==> config.mk <==
export PLATFORM = asap7
export DESIGN_NAME = otter_ctrl_fsm
export DESIGN_NICKNAME = d
export VERILOG_FILES = /design/src/rtl/otter_ctrl_pkg.sv /design/src/rtl/otter_intr_pend.sv /design/src/rtl/otter_ctrl_fsm.sv
export SDC_FILE = /design/constraint.sdc
export NUM_CORES = 1
export LEC_CHECK = 0
export ABC_AREA = 0
export BUFFER_PORTS_ARGS = -buffer_cell BUFx4_ASAP7_75t_R
export CORE_MARGIN = 1
export CORE_UTILIZATION = 48
export CORNER = TC
export DETAILED_ROUTE_END_ITERATION = 10
export GPL_TIMING_DRIVEN = 1
export MAX_ROUTING_LAYER = M5
export PLACE_DENSITY_LB_ADDON = 0.12
export SETUP_SLACK_MARGIN = 20.0
export SYNTH_ARGS = -nofsm -noshare
export SYNTH_HDL_FRONTEND = slang
export SYNTH_SLANG_ARGS = --single-unit
==> constraint.sdc <==
# times in ps, capacitances in fF
create_clock -name clk -period 235 [get_ports clk]
set_input_delay 35.25 -clock clk [delete_from_list [all_inputs] [get_ports clk]]
set_output_delay 35.25 -clock clk [all_outputs]
set_load 2 [all_outputs]
==> src/rtl/otter_ctrl_pkg.sv <==
// rtl/otter_ctrl_pkg.sv - shared types and opcode constants for the OTTER control FSM
// Contents: state_t (controller states), OPC_* RV32I major opcodes,
//           opc_writes_rd() for single-cycle opcodes that retire with a register write.
package otter_ctrl_pkg;

    typedef enum logic [2:0] {
        INIT  = 3'd0,
        FETCH = 3'd1,
        EXEC  = 3'd2,
        WB    = 3'd3,
        INTR  = 3'd4
    } state_t;

    localparam logic [6:0] OPC_LOAD   = 7'b0000011;
    localparam logic [6:0] OPC_STORE  = 7'b0100011;
    localparam logic [6:0] OPC_BRANCH = 7'b1100011;
    localparam logic [6:0] OPC_OP     = 7'b0110011;
    localparam logic [6:0] OPC_OPIMM  = 7'b0010011;
    localparam logic [6:0] OPC_LUI    = 7'b0110111;
    localparam logic [6:0] OPC_AUIPC  = 7'b0010111;
    localparam logic [6:0] OPC_JAL    = 7'b1101111;
    localparam logic [6:0] OPC_JALR   = 7'b1100111;
    localparam logic [6:0] OPC_SYSTEM = 7'b1110011;

    // Opcodes that finish in one EXEC cycle and write the register file.
    function automatic logic opc_writes_rd(input logic [6:0] opc);
        case (opc)
            OPC_OP, OPC_OPIMM, OPC_LUI, OPC_AUIPC,
            OPC_JAL, OPC_JALR, OPC_SYSTEM: return 1'b1;
            default:                       return 1'b0;
        endcase
    endfunction

endpackage

==> src/rtl/otter_intr_pend.sv <==
// rtl/otter_intr_pend.sv - interrupt edge detect, pending latches and priority encoder
// Ports: clk, rst (sync, active-low); intr (request lines), intr_mask (1 = enabled);
//        clr_en/clr_idx clear one pending bit; any_pend = some enabled bit pending;
//        pend_idx = lowest enabled pending index (0 when none).
module otter_intr_pend #(
    parameter int N_INTR = 4,
    parameter int CW     = (N_INTR > 1) ? $clog2(N_INTR) : 1
) (
    input  logic              clk,
    input  logic              rst,
    input  logic [N_INTR-1:0] intr,
    input  logic [N_INTR-1:0] intr_mask,
    input  logic              clr_en,
    input  logic [CW-1:0]     clr_idx,
    output logic              any_pend,
    output logic [CW-1:0]     pend_idx
);

    logic [N_INTR-1:0] intr_q;
    logic [N_INTR-1:0] pending;
    logic [N_INTR-1:0] set_vec;
    logic [N_INTR-1:0] clr_vec;
    logic [N_INTR-1:0] enabled;

    always_comb begin
        set_vec = intr & ~intr_q;
        clr_vec = '0;
        for (int i = 0; i < N_INTR; i++) begin
            clr_vec[i] = clr_en && (clr_idx == CW'(i));
        end
    end

    // Clear first, then OR in new edges: a set in the same cycle as its
    // clear leaves the bit pending.
    always_ff @(posedge clk) begin
        if (!rst) begin
            intr_q  <= '0;
            pending <= '0;
        end else begin
            intr_q  <= intr;
            pending <= (pending & ~clr_vec) | set_vec;
        end
    end

    assign enabled  = pending & intr_mask;
    assign any_pend = |enabled;

    // Scan from the top so the lowest set index is the last one written.
    always_comb begin
        pend_idx = '0;
        for (int i = N_INTR - 1; i >= 0; i--) begin
            if (enabled[i]) begin
                pend_idx = CW'(i);
            end
        end
    end

endmodule

==> src/rtl/otter_ctrl_fsm.sv <==
// rtl/otter_ctrl_fsm.sv - multicycle OTTER control FSM with memory latency and interrupts
// Ports: clk, rst (sync, active-low); opcode = ir[6:0]; intr/intr_mask/mie interrupt inputs;
//        pcWrite, regWrite, memWE2, memRDEN1, memRDEN2, reset datapath strobes;
//        int_taken/int_cause serviced interrupt; illegal_op unrecognised opcode pulse.
module otter_ctrl_fsm
    import otter_ctrl_pkg::*;
#(
    parameter int MEM_LAT = 1,
    parameter int N_INTR  = 4,
    parameter int CW      = (N_INTR > 1) ? $clog2(N_INTR) : 1
) (
    input  logic              clk,
    input  logic              rst,
    input  logic [6:0]        opcode,
    input  logic [N_INTR-1:0] intr,
    input  logic [N_INTR-1:0] intr_mask,
    input  logic              mie,
    output logic              pcWrite,
    output logic              regWrite,
    output logic              memWE2,
    output logic              memRDEN1,
    output logic              memRDEN2,
    output logic              reset,
    output logic              int_taken,
    output logic [CW-1:0]     int_cause,
    output logic              illegal_op
);

    localparam int              CNTW     = (MEM_LAT > 1) ? $clog2(MEM_LAT) : 1;
    localparam logic [CNTW-1:0] CNT_LAST = CNTW'(MEM_LAT - 1);

    state_t          state;
    state_t          state_d;
    logic [CNTW-1:0] cnt;
    logic [CNTW-1:0] cnt_d;
    logic            lat_done;
    logic            any_pend;
    logic [CW-1:0]   pend_idx;
    logic            clr_en;
    logic            take_intr;

    otter_intr_pend #(
        .N_INTR (N_INTR),
        .CW     (CW)
    ) u_intr_pend (
        .clk       (clk),
        .rst       (rst),
        .intr      (intr),
        .intr_mask (intr_mask),
        .clr_en    (clr_en),
        .clr_idx   (pend_idx),
        .any_pend  (any_pend),
        .pend_idx  (pend_idx)
    );

    assign lat_done  = (cnt == CNT_LAST);
    assign take_intr = mie & any_pend;

    always_ff @(posedge clk) begin
        if (!rst) begin
            state <= INIT;
            cnt   <= '0;
        end else begin
            state <= state_d;
            cnt   <= cnt_d;
        end
    end

    // cnt_d defaults to 0, so the counter only advances while a memory
    // phase is still waiting and restarts at 0 on every state change.
    always_comb begin
        state_d    = state;
        cnt_d      = '0;
        pcWrite    = 1'b0;
        regWrite   = 1'b0;
        memWE2     = 1'b0;
        memRDEN1   = 1'b0;
        memRDEN2   = 1'b0;
        reset      = 1'b0;
        int_taken  = 1'b0;
        int_cause  = '0;
        illegal_op = 1'b0;
        clr_en     = 1'b0;

        case (state)
            INIT: begin
                reset   = 1'b1;
                state_d = FETCH;
            end

            FETCH: begin
                memRDEN1 = 1'b1;
                if (lat_done) begin
                    state_d = EXEC;
                end else begin
                    cnt_d = cnt + CNTW'(1);
                end
            end

            EXEC: begin
                if (opcode == OPC_LOAD) begin
                    memRDEN2 = 1'b1;
                    if (lat_done) begin
                        state_d = WB;
                    end else begin
                        cnt_d = cnt + CNTW'(1);
                    end
                end else begin
                    // Single-cycle EXEC is the instruction boundary.
                    pcWrite = 1'b1;
                    if (opcode == OPC_STORE) begin
                        memWE2 = 1'b1;
                    end else if (opc_writes_rd(opcode)) begin
                        regWrite = 1'b1;
                    end else if (opcode != OPC_BRANCH) begin
                        illegal_op = 1'b1;
                    end
                    state_d = take_intr ? INTR : FETCH;
                end
            end

            WB: begin
                regWrite = 1'b1;
                pcWrite  = 1'b1;
                state_d  = take_intr ? INTR : FETCH;
            end

            INTR: begin
                // The mask may have changed since the boundary; only clear
                // a bit that is still enabled and pending.
                pcWrite   = 1'b1;
                int_taken = 1'b1;
                int_cause = pend_idx;
                clr_en    = any_pend;
                state_d   = FETCH;
            end

            default: begin
                state_d = INIT;
            end
        endcase
    end

endmodule

# Yosys cells after proc, flatten, opt, wreduce, memory -nomap -nowiden

Index checks and enable logic that the tools add are counted.

Reduce and logical (&&, ||, !) cells: 11
Equality and inequality tests: 19
Muxes and demuxes: 37
Bitwise operators: 7
Add/sub/neg operators: 1

Operators with widths:

| kind                 | count |
|---|---|
| $mux W1              | 24 |
| $eq A7 B6 Y1 const B | 3 |
| $eq A7 B7 Y1 const B | 3 |
| $eq A7 B5 Y1 const B | 2 |
| $and A4 B4 Y4        | 3 |
| $mux W3              | 4 |
| $pmux W3 S4          | 1 |
| $mux W2              | 5 |
| $not A4 Y4           | 2 |
| $eq A7 B2 Y1 const B | 1 |
| $ne A7 B7 Y1 const B | 1 |
| $reduce_or A7 Y1     | 1 |
| $eq A3 B2 Y1 const B | 2 |
| $pmux W1 S2          | 3 |
| $eq A2 B2 Y1 const B | 2 |
| $logic_and A1 B1 Y1  | 4 |
| $or A4 B4 Y4         | 1 |
| $reduce_or A2 Y1     | 2 |
| $reduce_or A4 Y1     | 1 |
| $eq A3 B1 Y1 const B | 1 |
| $eq A3 B3 Y1 const B | 1 |
| $logic_not A3 Y1     | 1 |
| $ne A3 B3 Y1 const B | 1 |
| $eq A2 B1 Y1 const B | 1 |
| other kinds (5)      | 5 |

Word-level logic and storage cells: 79
Register bits after elaboration: 12
Input port bits: 18
Output and inout port bits: 10

# Logic depth before layout (Yosys ltp)

Gate-level depths: netlist (run 1).

Word-level depth: 10
Gate-level depth with buffers: 7
Gate-level depth less buffers: 6

# By module

Synthesis (run 1) repeated with hierarchy kept, for this count alone.

Cell total of the unflattened synthesis: 83
Area total of the unflattened synthesis: 10.191 um^2

By module, submodules not included:

| module          | instances | cells each | seq. area each (um^2) | area an instance (um^2) |
|---|---|---|---|---|
| otter_intr_pend | 1         | 40         | 2.333                 | 5.322 |
| otter_ctrl_fsm  | 1         | 43         | 0.875                 | 4.870 |

# Worst setup path before layout (run 1)

Ideal clock, no wire load.

Path kind: input-to-output
Start point: in opcode[1]
End point: out pcWrite
Data required time: 199.8 ps
Slack: 13.2 ps
Cell stages on the path: 5
Data arrival time: 186.6 ps
Path buffers: 0
Cells stage by stage: NAND2x1 -> OR3x1 -> OR4x2 -> OR2x2 -> AO21x2

Word-level cells in the longest chain between the ends: 3

RTL lines:

| item            | RTL line              | source |
|---|---|---|
| start, declared | otter_ctrl_fsm.sv:14  | `input logic [6:0] opcode,` |
| $eq A7 B2 Y1    | otter_ctrl_fsm.sv:101 | `if (opcode == OPC_LOAD) begin` |
| $mux W1         | otter_ctrl_fsm.sv:101 |  |
| $pmux W1 S2     | otter_ctrl_fsm.sv:85  | `case (state)` |
| end, declared   | otter_ctrl_fsm.sv:18  | `output logic pcWrite,` |

No other way between the ends.

# Final worst setup path (run 1)

Start point: reg state[0]
End point: out int_cause[1]

Word-level cells in the longest chain between the ends: 2

RTL lines:

| item                   | RTL line             | source |
|---|---|---|
| start, declared        | otter_ctrl_fsm.sv:32 | `state_t state;` |
| start signal, assigned | otter_ctrl_fsm.sv:64 | `state <= state_d;` |
| $eq A3 B3 Y1           | otter_ctrl_fsm.sv:85 |  |
| $mux W2                | otter_ctrl_fsm.sv:85 |  |
| end, declared          | otter_ctrl_fsm.sv:25 | `output logic [CW-1:0] int_cause,` |

No other way between the ends.

==> results of run 1 <==
-- per-stage QoR --
| step | instance area, um2 | std cells |
|---|---|---|
| final | 16.2 | 155 |
| after global placement | 13.3 | 138 |
| after floorplan | 9.11 | 75 |
| after detailed placement | 13.3 | 138 |
| after CTS | 15.4 | 151 |
| after global routing | 16.2 | 155 |
-- layer usage --
layer  vias up  share of wire  track usage  wire [um]
M1         361              -            -          -
M3          85           0.54        0.171        167
M4          23           0.10       0.0237         31
M2         497           0.31        0.155         94
M6           0              0            -          0
M5           0          0.049       0.0337         15
M7           -              0            -          0
-- registers in the layout (all words and copies together) (netlist names) --
| register | cells |
|---|---|
| state | 3 |
| u_intr_pend.intr_q | 4 |
| u_intr_pend.pending | 4 |
-- layout make-up --
cell class	instances	area, um2	share of cell area
sequential	11	3.21	0.198
timing repair buffer	48	5.63	0.347
multi-input combinational	50	5.57	0.344
tap	30	0.875	0.0540
inverter	12	0.642	0.0396
clock buffer	4	0.292	0.0180
-- cells by family (layout without fill, tap and decap cells) --
family / after synthesis / in the layout / synth area share
flops: 11 / 11 / 0.352
buf+inv: 14 / 64 / 0.0752
simple gates: 35 / 35 / 0.366
compound gates: 15 / 15 / 0.206
-- Yosys cell counts (all sizes together) (2+ instances only) --
master and number:
AND2 10, BUF 2, OR2 2, AND3 2, AO32 4, OR3 3, INV 12, OA211 2
AO22 2, NOR2 5, OAI21 2, OR4 2, DFFHQN 11, NAND2 6, AND4 2
-- layout by cell type, fill, tap and decap left out, types with 3 or more instances in the layout --
master,synthesis,final
INVx2,1,3
BUFx2,2,4
OR3x1,3,3
INVx1,11,7
AO32x1,4,4
NOR2x1,4,4
BUFx4,0,14
NAND2x1,6,4
BUFx6f,0,15
DFFHQNx1,11,11
BUFx3,0,12
AND2x2,10,9
BUFx4f,0,6
-- final timing paths --
path / start / to / slack (ps) / cells after the start
worst max-delay path: state[0] / int_cause[1] / -31 / 5
worst max register to register: state[0] / u_intr_pend.pending[0] / 9 / 8
worst min register to register: u_intr_pend.intr_q[3] / u_intr_pend.pending[3] / 55 / 1
worst min-delay path: intr[1] / u_intr_pend.intr_q[1] / 19 / 2
-- critical path, cell delays in order (launching register included) --
cell,delay [ps]
DFFHQNx1,59
NAND2x1,24
OR2x2,31
NOR2x1,16
OA211x2,39
BUFx6f,19
-- report_power, final --
part / internal (mW) / switching (mW)
clock network: 0.0172 / 0.0197
logic: 0.0343 / 0.0243
registers: 0.0594 / 0.00192
-- what timing repair did --
item,in CTS,in global routing
pin swaps,13,8
hold endpoints to repair,0,0
resized for setup,35,10
hold buffers,0,0
setup endpoints to repair,10,11
setup buffers,9,4
==> run summary, run 1 <==
Clock-pin slew was measured on the worst setup and hold paths at 23 ps. The final core utilization is 0.927, and the net count after synthesis is 93. The most used flip-flop cell after synthesis is DFFHQNx1. I/O pin total: 28. The number of buffers inserted by port buffering is 27. The proportion of netlist area held by the largest area contributor is 0.352, and the number of hold violations in the final report is 0.

Setup repair after global routing could not meet its margin everywhere. The tools report the total global routing overflow as 0. The flow ran to the end, but the final reports show violations. The worst hold slack was 19.3 ps; the number of warning messages in the yosys log was 1. The sum of net half-perimeters after detailed placement was 161 um; the part of the Yosys area used for sequential elements was 0.352.

The count of pins over their slew limit is 0. In the post-synthesis netlist, the biggest area contributors are DFFHQNx1, AND2x2, NAND2x1. The setup total negative slack was -157 ps. In the routed design, unresolved DRC markers number 0. The first-pass iteration count of the detailed router was 4; the total clock sinks was 11. The run gives 16 as the number of design-rule violations left by the first detailed-router iteration.

The setup clock skew after layout came out at 3.30 ps. In this run, CTS created clock tree buffers numbering 3. The detailed router placed 966 vias in this run. Dividing the detail-routed wire length by the instance count gives 1.99 um.

The logs give 0 for the number of max-cap violations and 0.157 mW for the power consumption. Data arrives at the worst endpoint at 231 ps. At the worst endpoint, the required time is 200 ps. The clock passes through at most 2 buffers.

The largest total area in the synthesized netlist belongs to DFFHQNx1. The number of synthesized register bits works out to 11. The peak supply drop is 3350 uV.

The tools report the type of origin of the critical path as a register. The tools report the maximum clock frequency as 3750 MHz. Power spread over the standard cell area amounts to 9670 mW/mm2. A synthesized cell averages 0.122 um2. The floorplan has 15 rows. The congestion estimate from routability-driven global placement came to 0.523.

For the H-tree depth, the log shows 1. In the final design database the tool counted 144 nets. The area growth from synthesis to layout is 77.9%.

Synthesis handed over a netlist of 75 instances. After filler insertion, the fill cell instance count of the layout stands at 58. The final layout contains routed wiring with a total length of 308 um. The share of final-layout standard cells stronger than drive strength 1 is 0.648, and the die extent in y is 6.36 um. After synthesis, the netlist uses 27 different library cells.

The fraction of synthesis flops using an asynchronous set or reset pin came out at 0. The global router's overall resource usage is 0.103. The type of destination of the critical path was an output port.

Number of setup violations in the final report: 10. TritonCTS built the clock tree. The tools report the cell chosen for the clock root as BUFx2. The global-route wire length before repair came out at 414 um.

The via count of the first global-routing pass came out at 910. The pin count of the biggest net entering global routing is 12, and the floorplan die area is 40.4 um2. Summed over all cells, the static leakage comes to 18.4 nW. The initial standard-cell utilization of the core was 0.521; the number of nets with antenna violations after detailed routing was 0. The highest fanout seen on the critical path came out at 4.

For the pin with the worst max-slew slack, the measured transition is 48.9 ps. Detailed-route vias per instance: 6.23. The path type of the worst min-delay path was input port to register.

The classification of the worst setup path was register to output port. The worst path setup slack after routing was -31.4 ps. The relative slew slack is 0.847, and the final critical-path required period is 266 ps. The die is 6.36 um wide. The tools report the post-synth design cell area as 9.11 um2. The final clock period utilization by the worst path works out to 1.13.

The region available for standard cell placement spans 17.5 um2. At the later pin of the worst-skew pair, clock insertion delay measures 42 ps. The checks that failed: negative setup slack.

The number of antenna repair diodes was 0; the worst setup timing slack at the placement stage was -21.3 ps.
Power figures use the tool's default switching activity.
==> run 2, diff against run 1 <==
--- a/config.mk
+++ b/config.mk
@@ -13,7 +13,7 @@
 export DETAILED_ROUTE_END_ITERATION = 10
 export GPL_TIMING_DRIVEN = 1
 export MAX_ROUTING_LAYER = M5
-export PLACE_DENSITY_LB_ADDON = 0.12
+export PLACE_DENSITY = 0.75
 export SETUP_SLACK_MARGIN = 20.0
 export SYNTH_ARGS = -nofsm -noshare
 export SYNTH_HDL_FRONTEND = slang
==> run 2 against run 1 <==
The run still ends with negative setup slack unresolved. Final area down 2.9%. Sequential cell count unchanged. Register-to-register slack better by 17 ps. Fmax up 3.6%. Count of clock-buffer cells in the layout unchanged. Sequential share of layout area up 0.59 points. Wire length down 21%. Via count down 7.0%. Clock power up 38%. Critical endpoint unchanged.
==> run summary, run 2 (synthesis gave the netlist of run 1 again) <==
The count of pins over their slew limit was 0; the final routed wirelength across all metal layers was 242 um. Summing all multi-input logic gate instances after layout gives 5.57 um2. The worst path setup slack after routing was -22.0 ps; the final clock period utilization by the worst path was 1.09. At the placement stage, the worst setup path has a slack of -21.6 ps.

The data required time at the worst endpoint is 200 ps. The tools report the internal cell power as 0.121 mW. The critical path starts at state[0]. The critical register-to-register path startpoint was state[1]. For this design the top-level I/O count stands at 28. The share of final-layout standard cells stronger than drive strength 1 is 0.639. For this design, the slowest cell found on the critical path is DFFHQNx1. After clock tree synthesis, the flow added hold-fix buffers numbering 0. After detailed routing, the average wire length per cell comes to 1.59 um. The first global-routing pass estimated 374 um of wire. TritonCTS built the clock tree. The run gives 1 as the H-tree depth.

Clock-pin slew was measured on the worst setup and hold paths at 22 ps. Power spread over the standard cell area amounts to 10500 mW/mm2. Input and output buffers added on the ports amount to 27. The highest fanout seen on the critical path came out at 3. The logs give 154 um for the sum of net half-perimeters after detailed placement and 0.321 for the power share of the combinational group.

The number of cells on the worst reg-to-reg path is 8. The cell family contributing the most delay on the critical path is simple AND/OR/NAND/NOR gates. Final-layout fill cell count: 58.

STA puts the critical path data arrival time at 222 ps. Counting instances, the worst hold path has a depth of 2. Summing all flip-flop and latch instances after layout gives 3.21 um2. The switching share of power came out at 0.265.

On the worst path, the slowest cell contributes a delay of 60 ps. The die is 6.36 um wide. The cell chosen for the clock root was BUFx2.

In the routed design, unresolved DRC markers number 0. The final critical-path required period came out at 257 ps. The number of CTS-inserted buffers came out at 3.

The maximum clock frequency is 3890 MHz, and the total via count in the routed design is 898. The tools report the terminating pin of the worst hold path as u_intr_pend.intr_q[2]. Actual transition at the worst max-transition pin: 43.5 ps. The tools report the relative slew slack as 0.864. The analysis attributes to net switching a power of 0.0437 mW.

Total clock sinks: 11. The final reports fail on negative setup slack. The share of total power in the clock network is 0.308, and the floorplan die area is 40.4 um2. The leakage component of the power was 17.0 nW; the number of nets with antenna violations after detailed routing was 0. In the layout the commonest cells are BUFx3, BUFx4, DFFHQNx1, AND2x2. The clock arrives with 2.53 ps of skew.

The register-to-register setup slack was 26 ps. The final core utilization was 0.900; the layout-stage area growth over the synthesis result was 72.8%. Setup repair after global routing could not meet its margin everywhere.

The area inside the core boundary was 17.5 um2. The run finished, with violations left. The detailed router finished its first iteration with 32 violations.

The number of hold violations in the final report was 0. In the final layout, the registers with the most flip-flops are u_intr_pend.intr_q (4), u_intr_pend.pending (4), state (3). After floorplanning, the core was divided into 15 placement rows.

The via count of the first global-routing pass was 870. The path type of the worst min-delay path is input port to register. The setup total negative slack is -81.0 ps, and the initial standard-cell utilization of the core is 0.521. After detailed routing, the number of vias per cell comes to 5.91.

For the part of the total power dissipated in sequential elements, the log shows 0.371. STA classifies the critical path endpoint as an output port. The leading cell type in the layout, fill and taps excluded is BUFx3.

The pre-antenna-repair detailed-routing pass consisted of 4 iterations. The worst setup path is launched from a register. The worst-case IR drop observed on VDD is 3600 uV.

The number of antenna repair diodes is 0, and the die extent in y is 6.36 um. After global routing the overflow that remains totals 0. Across the run, the number of max-cap violations was 0. The worst setup path is of the register to output port kind. For the global router's overall resource usage, the log shows 0.0950.

Setup violations remaining at the end of the flow were counted as 7. In this run the most critical hold path is launched from intr[2]. Final estimated routing congestion in global placement: 0.511.

The clock passes through at most 2 buffers. In this run the critical register-to-register path is captured at state[0]. Entering global routing, the biggest net connects 12 pins.

The run gives 41 ps as the insertion delay of the later-clocked pin in the worst-skew pair. The signal on the critical path passes through NAND2x1 -> OR2x2 -> NOR2x1 -> OA211x2 -> BUFx6f. The final layout contains 141 nets. The count of buffering cells on the critical path with inverters included is 1.
run 2: stage by stage:
step                      power (mW)  instance area [um2]  cells  hold WS [ps]
after floorplan               0.0861                 9.11     75          42.1
after global placement         0.104                 13.4    139          53.0
after global routing           0.169                 15.7    152          17.0
final                          0.165                 15.7    152          19.7
after detailed placement       0.104                 13.4    139          53.7
after CTS                      0.162                 15.5    150          19.3
run 2: worst max path at each step:
| stage | end | depth (start not counted) | slack, ps |
|---|---|---|---|
| after CTS | int_cause[1] | 5 | -20 |
| final | int_cause[1] | 5 | -22 |
| after floorplan | pcWrite | 5 | 20 |
| after global placement | illegal_op | 7 | -18 |
| after detailed placement | illegal_op | 7 | -22 |
| after global routing | int_cause[1] | 5 | -29 |
run 2: layer usage:
layer,GRT usage,vias to the layer above,wire [um]
M1,-,355,-
M2,0.137,466,86
M3,0.157,57,121
M4,0.0309,20,19
M5,0.0274,0,14
M6,-,0,0
M7,-,-,0
run 2: cell type report:
cell class,instances,share of cell area
clock buffer,4,0.0269
inverter,12,0.0389
multi-input combinational,50,0.354
sequential,11,0.204
tap,30,0.0556
timing repair buffer,45,0.321
run 2: timing repair:
action | 4_1_cts | 5_1_grt
gates cloned | 0 | 0
hold endpoints to repair | 0 | 0
pin swaps | 14 | 4
setup buffers | 7 | 2
endpoints found under the setup margin | 10 | 10
resized for setup | 34 | 1
run 2: power by group through the flow:
| stage | Sequential (mW) | Clock (mW) | Combinational [mW] |
|---|---|---|---|
| floorplan | 0.0629 | 0 | 0.0232 |
| global placement | 0.0631 | 0 | 0.0407 |
| detailed placement | 0.0631 | 0 | 0.0410 |
| CTS | 0.0611 | 0.0509 | 0.0505 |
| global route | 0.0613 | 0.0529 | 0.0544 |
| finish | 0.0611 | 0.0508 | 0.0529 |
==> run 3, diff against run 2 <==
--- a/config.mk
+++ b/config.mk
@@ -15,6 +15,7 @@
 export MAX_ROUTING_LAYER = M5
 export PLACE_DENSITY = 0.75
 export SETUP_SLACK_MARGIN = 20.0
+export SKIP_CTS_REPAIR_TIMING = 1
 export SYNTH_ARGS = -nofsm -noshare
 export SYNTH_HDL_FRONTEND = slang
 export SYNTH_SLANG_ARGS = --single-unit
==> run 3 against run 2 <==
The flow still finishes with violations (negative setup slack). Critical path depth unchanged. Clock power increased by 1%. Combinational power down 4.7%. Utilization down 2.8 points. Critical path type unchanged. Total power is 1.2% lower. Die area unchanged.
==> run summary, run 3 (synthesis gave the netlist of run 1 again) <==
The relative slew slack was 0.861. The worst hold path belongs to the class input port to register. The leakage component of the power was 16.1 nW.

The die extent in y is 6.36 um. The tool flagged a number of max-cap violations equal to 0. The net count of the finished layout is 140.

The slowest stage of the critical path belongs to the cell DFFHQNx1. Dividing the detail-routed wire length by the instance count gives 1.58 um. The logs give 0 for the number of hold violations in the final report and 817 for the via count of the first global-routing pass. The logs give 0 for the number of nets with antenna violations after detailed routing and 12 for the pin count of the biggest net entering global routing.

TritonCTS created 3 clock buffers. The floorplan has 15 rows. The worst register-to-register path has a depth of 5. The run gives 3.08 ps as the setup clock skew after layout. TritonCTS built the clock tree. For the worst path setup slack after routing, the log shows -21.8 ps. The final core utilization was 0.872; the layout-stage area growth over the synthesis result was 67.4%.

Leading cell type in the layout, fill and taps excluded: BUFx4. The data arrival time at the worst-slack endpoint came out at 222 ps. The number of buffers inserted by port buffering is 27, and the floorplan die area is 40.4 um2. Static timing analysis puts the maximum clock frequency at 3890 MHz. The tools report the global router's overall resource usage as 0.0824. The classification of the worst setup path was register to output port.

For the worst setup path, the data required time is 200 ps. The congestion estimate from routability-driven global placement came to 0.511. Setup repair after global routing could not meet its margin everywhere.

The insertion delay of the later-clocked pin in the worst-skew pair was 42 ps. The number of antenna diodes in the final layout is 0. In this run the critical register-to-register path is captured at u_intr_pend.pending[3]. The number of cells on the worst hold path was 2.

Before antenna repair, the detailed router went through 3 iterations. In the final layout, the registers with the most flip-flops are u_intr_pend.intr_q (4), u_intr_pend.pending (4), state (3). The H-tree depth was 1. In this run the critical register-to-register path is launched from state[0]. The final critical-path required period came out at 257 ps. The worst setup path is launched from a register. The detailed-route vias per instance came out at 5.74. The checks that failed: negative setup slack.

Detailed placement finished with a half-perimeter wire length of 154 um. The maximum buffer depth of the clock tree was 2; the largest incremental delay on the critical path was 60 ps. The final routed wirelength across all metal layers was 238 um; the power per cell area was 10700 mW/mm2. The highest fanout seen on the critical path is 3, and the total global routing overflow is 0. Leaving out fill and tap cells, the most frequent cells in the layout are BUFx4, BUFx3, DFFHQNx1, AND2x2. The I/O pin total is 28, and the share of final-layout standard cells stronger than drive strength 1 is 0.628. VDD sags by at most 4330 uV. The tools report the count of pins over their slew limit as 0. The flow ran to the end, but the final reports show violations.

The power consumption was 0.163 mW. The detailed router placed 867 vias in this run. The remaining routing DRC violations was 0. The first global-routing pass estimated 331 um of wire. Measured along the x axis, the die boundary spans 6.36 um. For the number of setup violations in the final report, the log shows 7. Traced cell by cell, the critical path runs through NAND2x1 -> OR2x2 -> NOR2x1 -> OA211x2 -> BUFx6f.

For the pin with the worst max-slew slack, the measured transition is 44.5 ps. The area inside the core boundary is 17.5 um2. The clock drives 11 sinks. The number of design-rule violations left by the first detailed-router iteration was 13. Startpoint of the worst hold path: intr[3]. After clock tree synthesis, the clock-pin slew on the worst setup and hold paths is 24 ps. The worst hold path terminates at u_intr_pend.intr_q[3].

The setup check on the worst reg-to-reg path leaves a slack of 33 ps. For the worst hold slack, the log shows 19.3 ps. Summed over all failing endpoints, the final setup total negative slack is -81.8 ps. The cell chosen for the clock root is BUFx2. The final clock period utilization by the worst path is 1.09.

STA classifies the critical path endpoint as an output port. The initial standard-cell utilization of the core is 0.521.
## run 3: worst max-delay path: cells and delay by family (launching register included)
| kind | cells | cell delay [ps] |
|---|---|---|
| and+or+nand+nor | 3 | 60 |
| DFF | 1 | 60 |
| AOI/OAI and AO/OA | 1 | 40 |
| buffers and inverters | 1 | 19 |
## run 3: how the worst max path moves through the flow
stage                         endpoint  startpoint
after floorplan                pcWrite   opcode[1]
after global placement      illegal_op   opcode[5]
after detailed placement    illegal_op   opcode[5]
after CTS                 int_cause[1]    state[0]
after global routing      int_cause[1]    state[1]
final                     int_cause[1]    state[0]
## run 3: final cells by class
type	instances	area, um2
clock buffer	4	0.423
multi-input combinational	50	5.51
tap	30	0.875
sequential	11	3.21
fill	80	2.25
inverter	12	0.612
timing repair buffer	44	4.62
## run 3: power breakdown
part | internal, mW | total, mW | switching [mW] | leakage (nW)
sequential | 0.0593 | 0.0610 | 0.00170 | 2.50
clock | 0.0308 | 0.0513 | 0.0205 | 0.512
combinational | 0.0291 | 0.0504 | 0.0213 | 13.1
total | 0.119 | 0.163 | 0.0436 | 16.1
## run 3: stage by stage
step / setup slack (ps) / area (um2) / std cells
floorplan: 20.2 / 9.11 / 75
global placement: -17.8 / 13.4 / 139
detailed placement: -21.6 / 13.4 / 139
CTS: -37.8 / 13.8 / 143
global route: -28.9 / 15.3 / 151
finish: -21.8 / 15.3 / 151
## run 3: per-layer routing
metal | GRT usage | vias up | wire length, um
M7 | - | - | 0
M6 | - | 0 | 0
M5 | 0.0274 | 0 | 15
M4 | 0.0361 | 21 | 20
M3 | 0.124 | 53 | 124
M2 | 0.122 | 440 | 77
M1 | - | 353 | -
